### config.mk
export PLATFORM = ihp-sg13g2
export DESIGN_NAME = prio_mixer
export DESIGN_NICKNAME = d
export VERILOG_FILES = /design/src/rtl/prio_pkg.sv /design/src/rtl/prio_settle_cnt.sv /design/src/rtl/prio_mixer.sv
export SDC_FILE = /design/constraint.sdc
export NUM_CORES = 1
export LEC_CHECK = 0
export BUFFER_PORTS_ARGS = -buffer_cell sg13g2_buf_2
export CAP_MARGIN = 20
export CORE_UTILIZATION = 54
export CTS_BUF_LIST = sg13g2_buf_8
export DETAILED_ROUTE_END_ITERATION = 10
export GPL_TIMING_DRIVEN = 0
export PLACE_DENSITY = 0.83
export SYNTH_ARGS = -nofsm -noshare
export SYNTH_HDL_FRONTEND = slang
export SYNTH_SLANG_ARGS = --single-unit
### constraint.sdc
create_clock -name CLK -period 1.15 [get_ports CLK]
set_clock_uncertainty 0.15 [all_clocks]
set_input_delay 0.1725 -clock CLK [delete_from_list [all_inputs] [get_ports CLK]]
set_output_delay 0.1725 -clock CLK [all_outputs]
set_load 0.02 [all_outputs]
### src/rtl/prio_pkg.sv
// Shared encodings for the priority mixer: layer numbers, PROM data bits and
// the PROM address bit map.
package prio_pkg;

    typedef enum logic [1:0] {
        LYR_FIX = 2'd0,
        LYR_A   = 2'd1,
        LYR_B   = 2'd2,
        LYR_OBJ = 2'd3
    } layer_e;

    localparam int Q_SHADOW   = 2;
    localparam int Q_BACKDROP = 3;

    localparam int ADR_NVA  = 0;
    localparam int ADR_NVB  = 1;
    localparam int ADR_NOBJ = 2;
    localparam int ADR_NFIX = 3;
    localparam int ADR_OBP2 = 4;
    localparam int ADR_OBP1 = 5;
    localparam int ADR_OBP0 = 6;

    function automatic logic opaque(input logic [3:0] idx);
        return idx != 4'h0;
    endfunction

endpackage

### src/rtl/prio_settle_cnt.sv
// PROM settle timer: reloads on every pixel strobe, counts down to zero, and
// latches an error when a strobe arrives before the count has expired.
module prio_settle_cnt #(
    parameter int SETTLE = 2
) (
    input  logic clk,
    input  logic rst_n,
    input  logic load,
    output logic err
);

    generate
        if (SETTLE == 0) begin : g_none
            assign err = 1'b0;
        end else begin : g_cnt
            localparam int CW = $clog2(SETTLE + 1);

            logic [CW-1:0] cnt_q, cnt_d;
            logic          err_q, err_d;
            logic          cnt_zero;

            assign cnt_zero = (cnt_q == '0);

            always_comb begin
                cnt_d = cnt_zero ? cnt_q : cnt_q - 1'b1;
                err_d = err_q | (load & ~cnt_zero);
                if (load) begin
                    cnt_d = CW'(SETTLE);
                end
            end

            always_ff @(posedge clk or negedge rst_n) begin
                if (!rst_n) begin
                    cnt_q <= '0;
                    err_q <= 1'b0;
                end else begin
                    cnt_q <= cnt_d;
                    err_q <= err_d;
                end
            end

            assign err = err_q;
        end
    endgenerate

endmodule

### src/rtl/prio_mixer.sv
// Two-stage layer mixer: stage 1 captures pixels and drives the priority PROM,
// stage 2 uses the PROM answer to pick the winning pixel for the palette RAM.
module prio_mixer
    import prio_pkg::*;
#(
    parameter int PX_W   = 8,
    parameter int SETTLE = 2
) (
    input  logic            CLK,
    input  logic            RESn,
    input  logic            PXLEN,
    input  logic            BLANKn,
    input  logic [PX_W-1:0] FIX_PX,
    input  logic [PX_W-1:0] VA_PX,
    input  logic [PX_W-1:0] VB_PX,
    input  logic [PX_W-1:0] OBJ_PX,
    input  logic [2:0]      OBJ_PRI,
    output logic [7:0]      PROM_ADDR,
    output logic            PROM_EN1n,
    output logic            PROM_EN2n,
    input  logic [3:0]      PROM_Q,
    output logic [PX_W+1:0] PAL_ADDR,
    output logic            PAL_SHADOW,
    output logic            PAL_VALID,
    output logic            SETTLE_ERR
);

    localparam logic [PX_W-1:0] IDX_MASK = PX_W'(4'hF);

    logic [PX_W-1:0] layer_in [4];
    logic [3:0]      opaque_in;
    logic [7:0]      addr_in;

    logic [PX_W-1:0] px_q [4];
    logic [PX_W-1:0] px_d [4];
    logic            blank_q, blank_d;
    logic            s1_valid_q, s1_valid_d;
    logic [7:0]      prom_addr_q, prom_addr_d;
    logic [PX_W+1:0] pal_addr_q, pal_addr_d;
    logic            pal_shadow_q, pal_shadow_d;
    logic            pal_valid_q, pal_valid_d;

    logic [PX_W-1:0] sel_px;
    logic            out_ok;

    assign layer_in[int'(LYR_FIX)] = FIX_PX;
    assign layer_in[int'(LYR_A)]   = VA_PX;
    assign layer_in[int'(LYR_B)]   = VB_PX;
    assign layer_in[int'(LYR_OBJ)] = OBJ_PX;

    genvar gi;
    generate
        for (gi = 0; gi < 4; gi++) begin : g_opaque
            assign opaque_in[gi] = opaque(layer_in[gi][3:0]);
        end
    endgenerate

    // Priority bits go in reversed order: OBP0 lands on the highest used bit.
    always_comb begin
        addr_in           = 8'h00;
        addr_in[ADR_NVA]  = opaque_in[int'(LYR_A)];
        addr_in[ADR_NVB]  = opaque_in[int'(LYR_B)];
        addr_in[ADR_NOBJ] = opaque_in[int'(LYR_OBJ)];
        addr_in[ADR_NFIX] = opaque_in[int'(LYR_FIX)];
        addr_in[ADR_OBP2] = OBJ_PRI[2];
        addr_in[ADR_OBP1] = OBJ_PRI[1];
        addr_in[ADR_OBP0] = OBJ_PRI[0];
    end

    always_comb begin
        px_d         = px_q;
        blank_d      = blank_q;
        s1_valid_d   = s1_valid_q;
        prom_addr_d  = prom_addr_q;
        pal_addr_d   = pal_addr_q;
        pal_shadow_d = pal_shadow_q;
        pal_valid_d  = pal_valid_q;

        sel_px = px_q[PROM_Q[1:0]];
        if (PROM_Q[Q_BACKDROP]) begin
            sel_px = sel_px & ~IDX_MASK;
        end
        out_ok = s1_valid_q & blank_q;

        if (PXLEN) begin
            px_d         = layer_in;
            blank_d      = BLANKn;
            s1_valid_d   = 1'b1;
            prom_addr_d  = addr_in;
            pal_addr_d   = out_ok ? {PROM_Q[1:0], sel_px} : '0;
            pal_shadow_d = out_ok & PROM_Q[Q_SHADOW];
            pal_valid_d  = out_ok;
        end
    end

    always_ff @(posedge CLK or negedge RESn) begin
        if (!RESn) begin
            for (int i = 0; i < 4; i++) begin
                px_q[i] <= '0;
            end
            blank_q      <= 1'b0;
            s1_valid_q   <= 1'b0;
            prom_addr_q  <= 8'h00;
            pal_addr_q   <= '0;
            pal_shadow_q <= 1'b0;
            pal_valid_q  <= 1'b0;
        end else begin
            px_q         <= px_d;
            blank_q      <= blank_d;
            s1_valid_q   <= s1_valid_d;
            prom_addr_q  <= prom_addr_d;
            pal_addr_q   <= pal_addr_d;
            pal_shadow_q <= pal_shadow_d;
            pal_valid_q  <= pal_valid_d;
        end
    end

    prio_settle_cnt #(
        .SETTLE(SETTLE)
    ) u_settle (
        .clk  (CLK),
        .rst_n(RESn),
        .load (PXLEN),
        .err  (SETTLE_ERR)
    );

    assign PROM_ADDR  = prom_addr_q;
    assign PROM_EN1n  = ~RESn;
    assign PROM_EN2n  = ~RESn;
    assign PAL_ADDR   = pal_addr_q;
    assign PAL_SHADOW = pal_shadow_q;
    assign PAL_VALID  = pal_valid_q;

endmodule

==> impl_metrics.yaml, run 1 <==
status:
  status: "completed"
setup_path:
  worstPathCellList: "buf_8, buf_1, mux4_1, a21o_1"
  cpPeakStageDelay_ps: 340
  endpoint_kind: "register"
  start_kind: "input pin"
  r2r-start: "s1_valid_q"
  cp.required_ps: 1060
  regToRegSetupSlack_ps: 100
  reg2reg_depth: 5
  critPathLaunch: "PROM_Q[0]"
  worstPathArrival_ps: 1010
  critPathTopFamily: "buffers and inverters"
  critical_path_depth: 4
  crit_type: "in -> reg"
  path_max_fanout: 8
  slowest_stage: "mux4_1"
  crit_buf_inv: 2
sta:
  min_period_over_period: 0.956
  slew_headroom: 0.839
  fmaxAchievable_ghz: 0.910
  layout_setup_ws_ps: 50.6
  period_minus_slack_ps: 1100
  drv_fanout: 0
  drv_slew: 0
  fin_tns_setup_ps: 0
  setup_viol: 0
  worstMarginPinSlew_ps: 404
  rsz0062_at_grt: "no"
  hold_viol: 0
  hold_slack_ps: 28.9
clock_tree:
  clk_path_buf_depth: 2
  clkLatencyLatePin_ps: 170
  hold_buffers: 0
  cts-htree-levels: 3
  cts_tree: "built"
  cts_setup_buffers: 0
  cts_made_buffers: 9
  path_clk_slew_ps: 30
  cts.sinks: 56
  root_buffer: "buf_8"
cells_and_area:
  fillCellCount: 342
  area_delta_synth_final_pct: 21.5
  num-nets-final: 292
  diodes: 0
  drive_gt1_frac: 0.348
  layout_commonest_cell: "buf_2"
  layout_common_cells: "72 x buf_2, 56 x dfrbpq_1, 36 x mux2_1"
floorplan:
  nWellTaps: 0
  core_area_mm2: 0.00768
  ioPinCount: 66
  die_x_um: 124
  start_util: 0.557
  die_y_um: 124
  rows: 23
  die-area_mm2: 0.0154
routing:
  dr_wl_metal4_um: 44
  vias_per_cell: 6.03
  drtIter0Drc: 76
  wl_metal3_mm: 3.54
  final_antenna_net_count: 0
  wl_mm: 7.66
  dr.pass1.iters: 4
  wl_metal2_mm: 4.07
  wl_per_cell_um: 31.0
  drc: 0
  via_count: 1489
worst_hold_path:
  worstHoldPathCells: 3
  hold_class: "in -> reg"
  hold_start: "PROM_Q[2]"
placement:
  routabilityCongestion: 0.529
  place_ws_ps: -278
  dp_hpwl_mm: 6.17
  io_buffers: 62
grt:
  antenna_found_initial: 0
  grt_pass1_wl_mm: 11.8
  grt_remaining_overflow: 0
  grt_pass1_vias: 1709
  grt_use_total: 0.0715
  grt_max_degree: 9
power:
  cellPowerDensity_mw_per_mm2: 819
  power.total_uw: 4260
  power_leakage_uw: 0.196
  vdd_drop_max_mv: 6.37
yosys:
  yosysWarnings: 1
  syn_inst: 157
  ys_ff_latch: 56
  syn-num-nets: 200
  syn_area_per_cell_um2: 27.3
  synth_area_mm2: 0.00428
  synth_cell_types: 21
  synth_seq_area_share: 0.641
run:
  maxCapViolations: 0
[registers in the layout, summed over array words and instances, names as in the netlist]
register and cells:
PAL_ADDR 10, PAL_SHADOW 1, PAL_VALID 1, PROM_ADDR 7
blank_q 1, px_q 32, s1_valid_q 1, u_settle.err 1
u_settle.g_cnt.cnt_q 2
[cell usage after synthesis]
library cell,n,area (um2)
nor3_1,1,9.07
a22oi_1,3,32.5
a21oi_1,4,36.3
a21o_1,10,127
mux4_1,8,305
nor4_1,4,43.5
buf_4,2,29.0
buf_2,5,45.4
buf_8,2,47.2
mux2_1,36,653
dfrbpq_1,56,2740
nor2b_2,1,12.7
and3_1,1,12.7
inv_1,6,32.7
nor2b_1,8,72.6
o21ai_1,1,9.07
buf_1,2,14.5
nand2b_1,1,9.07
nor2_1,4,29.0
tielo,1,7.26
or2_1,1,9.07
[area by class of cell]
type,instances,area [um2],area share
tie,1,7.26,0.00140
buffer,11,136,0.0262
timing repair buffer,81,709,0.136
inverter,6,32.7,0.00628
clock buffer,9,212,0.0408
sequential,56,2740,0.527
multi-input combinational,83,1360,0.262
[metrics by stage]
step                instance area [um2]  utilization  instances
finish                             5200        0.677        247
global route                       5200        0.677        247
detailed placement                 4980        0.649        238
floorplan                          4280            -        157
global placement                   4840        0.631        219
CTS                                5200        0.677        247
[report_power, final]
group	switching, uW	internal [uW]
clock network	425	576
registers	60.1	2780
logic	177	240
[cell families after synthesis]
group,after synthesis,share of synthesized area
AO/OA/AOI/OAI,18,0.0479
other,1,0.00170
multiplexers,44,0.224
buffers and inverters,17,0.0394
AND/OR/NAND/NOR,21,0.0462
flip-flops,56,0.641
[worst paths after layout]
check                                               end
worst max-delay path                        PAL_ADDR[2]
worst min-delay path                         PAL_SHADOW
worst max register to register              PAL_ADDR[1]
worst min register to register  u_settle.g_cnt.cnt_q[0]
max in group asynchronous                  PROM_ADDR[2]
min in group asynchronous                       px_q[2]
[repair_timing]
action | CTS | global route
gates cloned | 0 | 0
endpoints found under the setup margin | 17 | 21
gates resized for setup | 3 | 2
[per-layer routing]
metal   global-route usage  vias up  part of all wire
Metal1                   -      796                 -
Metal2               0.177      681              0.53
Metal3               0.117       10              0.46
Metal4                   0        2            0.0057
Metal5                   0        -           0.00091
[tightest hold or removal path, stage by stage]
cell and delay (ps):
buf_2 60, a22oi_1 60, inv_1 30
No activity file was read; power rests on OpenSTA's default activity.
==> run 2, diff against run 1 <==
- RECOVER_POWER: default -> 50
- SKIP_CTS_REPAIR_TIMING: default -> 1
==> run 2 against run 1 <==
Cell count did not move. Flip-flop and latch count is the same. Clock power barely moved. Design area is 0.52% lower. Highest routed layer unchanged.
==> impl_metrics.yaml, run 2 (synthesis gave the netlist of run 1 again) <==
status:
  status: "completed"
placement:
  place_ws_ps: -278
  place_area_mm2: 0.00498
  dp_hpwl_mm: 6.17
  dpl.cell_count: 238
  routabilityCongestion: 0.529
  io_buffers: 62
sta:
  worstMarginPinSlew_ps: 407
  min_period_over_period: 0.958
  fin_tns_setup_ps: 0
  period_minus_slack_ps: 1100
  slew_headroom: 0.838
  drv_fanout: 0
  rsz0062_at_grt: "no"
  fmaxAchievable_ghz: 0.908
  drv_slew: 0
  setup_viol: 0
  hold_viol: 0
  layout_setup_ws_ps: 48.9
routing:
  dr_wl_metal4_um: 44
  drtIter0Drc: 80
  dr.pass1.iters: 4
  vias_per_cell: 6.02
  wl_metal3_mm: 3.52
  wl_metal2_mm: 4.08
  drc: 0
  via_count: 1487
  highest-signal-layer: "Metal5"
  final_antenna_net_count: 0
  wl_per_cell_um: 31.0
  wl_mm: 7.65
clock_tree:
  clk_path_buf_depth: 2
  cts_tree: "built"
  clkLatencyLatePin_ps: 170
  root_buffer: "buf_8"
  path_clk_slew_ps: 30
  cts_made_buffers: 9
  cts-htree-levels: 3
  cts.sinks: 56
setup_path:
  start_kind: "input pin"
  reg2reg_depth: 5
  cp.required_ps: 1060
  slowest_stage: "mux4_1"
  r2r_end: "PAL_ADDR[1]"
  cpPeakStageDelay_ps: 340
  crit_type: "in -> reg"
  crit_buf_inv: 2
  critPathLaunch: "PROM_Q[0]"
  critPathTopFamily: "buffers and inverters"
  worstSetupEndpoint: "PAL_ADDR[2]"
  critical_path_depth: 4
  r2r-start: "s1_valid_q"
  worstPathCellList: "buf_8, buf_1, mux4_1, a21o_1"
  worstPathArrival_ps: 1010
  regToRegSetupSlack_ps: 100
  endpoint_kind: "register"
  path_max_fanout: 8
grt:
  grt_max_degree: 9
  antenna_found_initial: 0
  grt_remaining_overflow: 0
  grt_pass1_wl_mm: 11.8
  grt_use_total: 0.0714
  grt_pass1_vias: 1709
power:
  vdd_drop_max_mv: 6.37
  power_leakage_uw: 0.196
  cellPowerDensity_mw_per_mm2: 822
  power.total_uw: 4250
floorplan:
  rows: 23
  die_y_um: 124
  start_util: 0.557
  core_area_mm2: 0.00768
  nWellTaps: 0
  die-area_mm2: 0.0154
  ioPinCount: 66
  die_x_um: 124
cells_and_area:
  regMostFlops: "px_q"
  largest_register_ffs: 32
  layout_commonest_cell: "buf_2"
  fin_cells: 247
  drive_gt1_frac: 0.287
  layout_common_cells: "57 x buf_2, 56 x dfrbpq_1, 36 x mux2_1"
  final_cell_area_mm2: 0.00517
  diodes: 0
  num-nets-final: 292
  area_delta_synth_final_pct: 20.9
worst_hold_path:
  hold_class: "in -> reg"
  worstHoldPathCells: 3
run:
  maxCapViolations: 0
run 2: worst min-delay path by stage:
stage	startpoint	endpoint	slack [ps]
after floorplan	u_settle.g_cnt.cnt_q[0]	u_settle.g_cnt.cnt_q[0]	100
after global placement	u_settle.g_cnt.cnt_q[0]	u_settle.g_cnt.cnt_q[0]	110
after detailed placement	u_settle.g_cnt.cnt_q[0]	u_settle.g_cnt.cnt_q[0]	120
after CTS	PROM_Q[2]	PAL_SHADOW	20
after global routing	VB_PX[6]	px_q[14]	30
final	PROM_Q[2]	PAL_SHADOW	30
run 2: power by group:
part	internal, uW	switching [uW]
clock	576	425
combinational	232	177
sequential	2780	59.8
run 2: layout make-up:
cell class,instances,area [um2]
multi-input cells,83,1360
tie cells,1,7.26
flip-flops and latches,56,2740
clock buffers,9,212
plain buffers,11,131
fillers,347,2500
repair buffers,81,688
inverters,6,32.7
run 2: layer usage:
metal,global-route usage,vias up
Metal4,0,2
Metal2,0.177,678
Metal3,0.116,10
Metal1,-,797
Metal5,0,-
run 2: worst register-to-register path, stage by stage, from the launching register on:
cell	delay (ps)
dfrbpq_1	180
and3_1	140
buf_8	80
buf_2	110
nor2b_2	160
a21o_1	120
run 2: per-stage QoR:
step	hold slack (ps)	utilization
after floorplan	99.0	-
after global placement	111	0.631
after detailed placement	121	0.649
after CTS	17.8	0.676
after global routing	29.8	0.674
final	28.9	0.674
==> run 3, diff against run 2 <==
- CAP_MARGIN: 20 -> 5
- PLACE_DENSITY: 0.83 -> 0.82
==> run 3 against run 2 <==
Clock power about the same. Critical path type is now in -> async. Largest cell class unchanged. Non-clock buffer count unchanged. Cell count unchanged. Highest routed layer unchanged.
==> impl_metrics.yaml, run 3 (synthesis gave the netlist of run 1 again) <==
sta:
  rsz0062_at_grt: "no"
  fin_tns_setup_ps: 0
  drv_fanout: 0
  fmaxAchievable_ghz: 0.923
  min_period_over_period: 0.942
  drv_slew: 0
  worstMarginPinSlew_ps: 372
  period_minus_slack_ps: 1080
  hold_viol: 0
  layout_setup_ws_ps: 66.8
  slew_headroom: 0.852
  setup_viol: 0
floorplan:
  core_area_mm2: 0.00768
  nWellTaps: 0
  start_util: 0.557
  die_x_um: 124
  die_y_um: 124
  die-area_mm2: 0.0154
  rows: 23
  ioPinCount: 66
setup_path:
  start_kind: "input pin"
  crit_path_frequent_cell: "buf_1"
  endpoint_kind: "async pin"
  cp.required_ps: 1030
  worstPathArrival_ps: 960
  critPathTopFamily: "buffers and inverters"
  path_max_fanout: 8
  slowest_stage: "buf_1"
  crit_buf_inv: 5
  worstPathCellList: "buf_2, buf_1, buf_1, buf_1, buf_2"
  cpPeakStageDelay_ps: 240
  crit_type: "in -> async"
clock_tree:
  cts_made_buffers: 9
  cts_tree: "built"
  cts-htree-levels: 3
  clk_path_buf_depth: 2
  cts.sinks: 56
  path_clk_slew_ps: 30
  clkLatencyLatePin_ps: 170
  root_buffer: "buf_8"
status:
  status: "completed"
cells_and_area:
  layout_common_cells: "56 x dfrbpq_1, 49 x buf_2, 39 x buf_1"
  num-nets-final: 292
  layout_commonest_cell: "dfrbpq_1"
  drive_gt1_frac: 0.255
  area_delta_synth_final_pct: 20.6
  largest_register_ffs: 32
  regMostFlops: "px_q"
  diodes: 0
routing:
  via_count: 1463
  vias_per_cell: 5.92
  drc: 0
  wl_per_cell_um: 31.5
  drtIter0Drc: 113
  wl_mm: 7.79
  final_antenna_net_count: 0
  dr.pass1.iters: 4
run:
  maxCapViolations: 0
placement:
  place_ws_ps: -248
  io_buffers: 62
  dp_hpwl_mm: 6.19
  routabilityCongestion: 0.541
grt:
  grt_max_degree: 9
  grt_use_total: 0.0739
  antenna_found_initial: 0
  grt_remaining_overflow: 0
  grt_pass1_wl_mm: 12.1
  grt_pass1_vias: 1728
power:
  cellPowerDensity_mw_per_mm2: 825
  power_leakage_uw: 0.195
  vdd_drop_max_mv: 4.65
worst_hold_path:
  hold_class: "in -> reg"
run 3: cell count changes in the layout (fill, tap and decap cells not counted):
cell,previous run,this run
buf_1,31,39
buf_2,57,49
run 3: worst paths after layout:
kind | start | to | slack [ps] | cells after the start
worst max-delay path | RESn | PAL_ADDR[2] | 70 | 5
worst min-delay path | PROM_Q[2] | PAL_SHADOW | 30 | 3
worst max register to register | s1_valid_q | PAL_ADDR[2] | 70 | 5
worst min register to register | u_settle.g_cnt.cnt_q[0] | u_settle.g_cnt.cnt_q[0] | 130 | 1
max in group CLK | s1_valid_q | PAL_ADDR[2] | 70 | 5
min in group asynchronous | RESn | PROM_ADDR[3] | 300 | 3
run 3: power by group:
group          internal (uW)  switching, uW
Clock                    576            435
Sequential              2780           60.1
Combinational            227            176
Total                   3580            671
run 3: through the flow:
step / hold slack [ps] / util / area [um2] / cells / total power, uW
4_1_cts: 18.2 / 0.676 / 5190 / 247 / 4290
5_1_grt: 21.0 / 0.672 / 5160 / 247 / 4380
3_3_place_gp: 112 / 0.631 / 4840 / 219 / 3250
2_1_floorplan: 99.0 / - / 4280 / 157 / 3090
6_report: 28.1 / 0.672 / 5160 / 247 / 4260
3_5_place_dp: 118 / 0.649 / 4980 / 238 / 3280
run 3: routing by layer:
layer,share of wire,GRT usage,vias up,routed length (um)
Metal3,0.46,0.118,14,3550
Metal4,0.0074,0,2,58
Metal1,-,-,796,-
Metal5,0.0019,0,-,15
Metal2,0.53,0.187,651,4170
run 3: final cells by class:
type	instances	area [um2]
timing repair buffer	81	673
inverter	6	32.7
buffer	11	131
tie	1	7.26
clock buffer	9	212
fill	357	2520
sequential	56	2740
multi-input combinational	83	1360
run 3: worst min-delay path: stages:
cell and delay [ps]:
buf_2 60, a22oi_1 60, inv_1 30
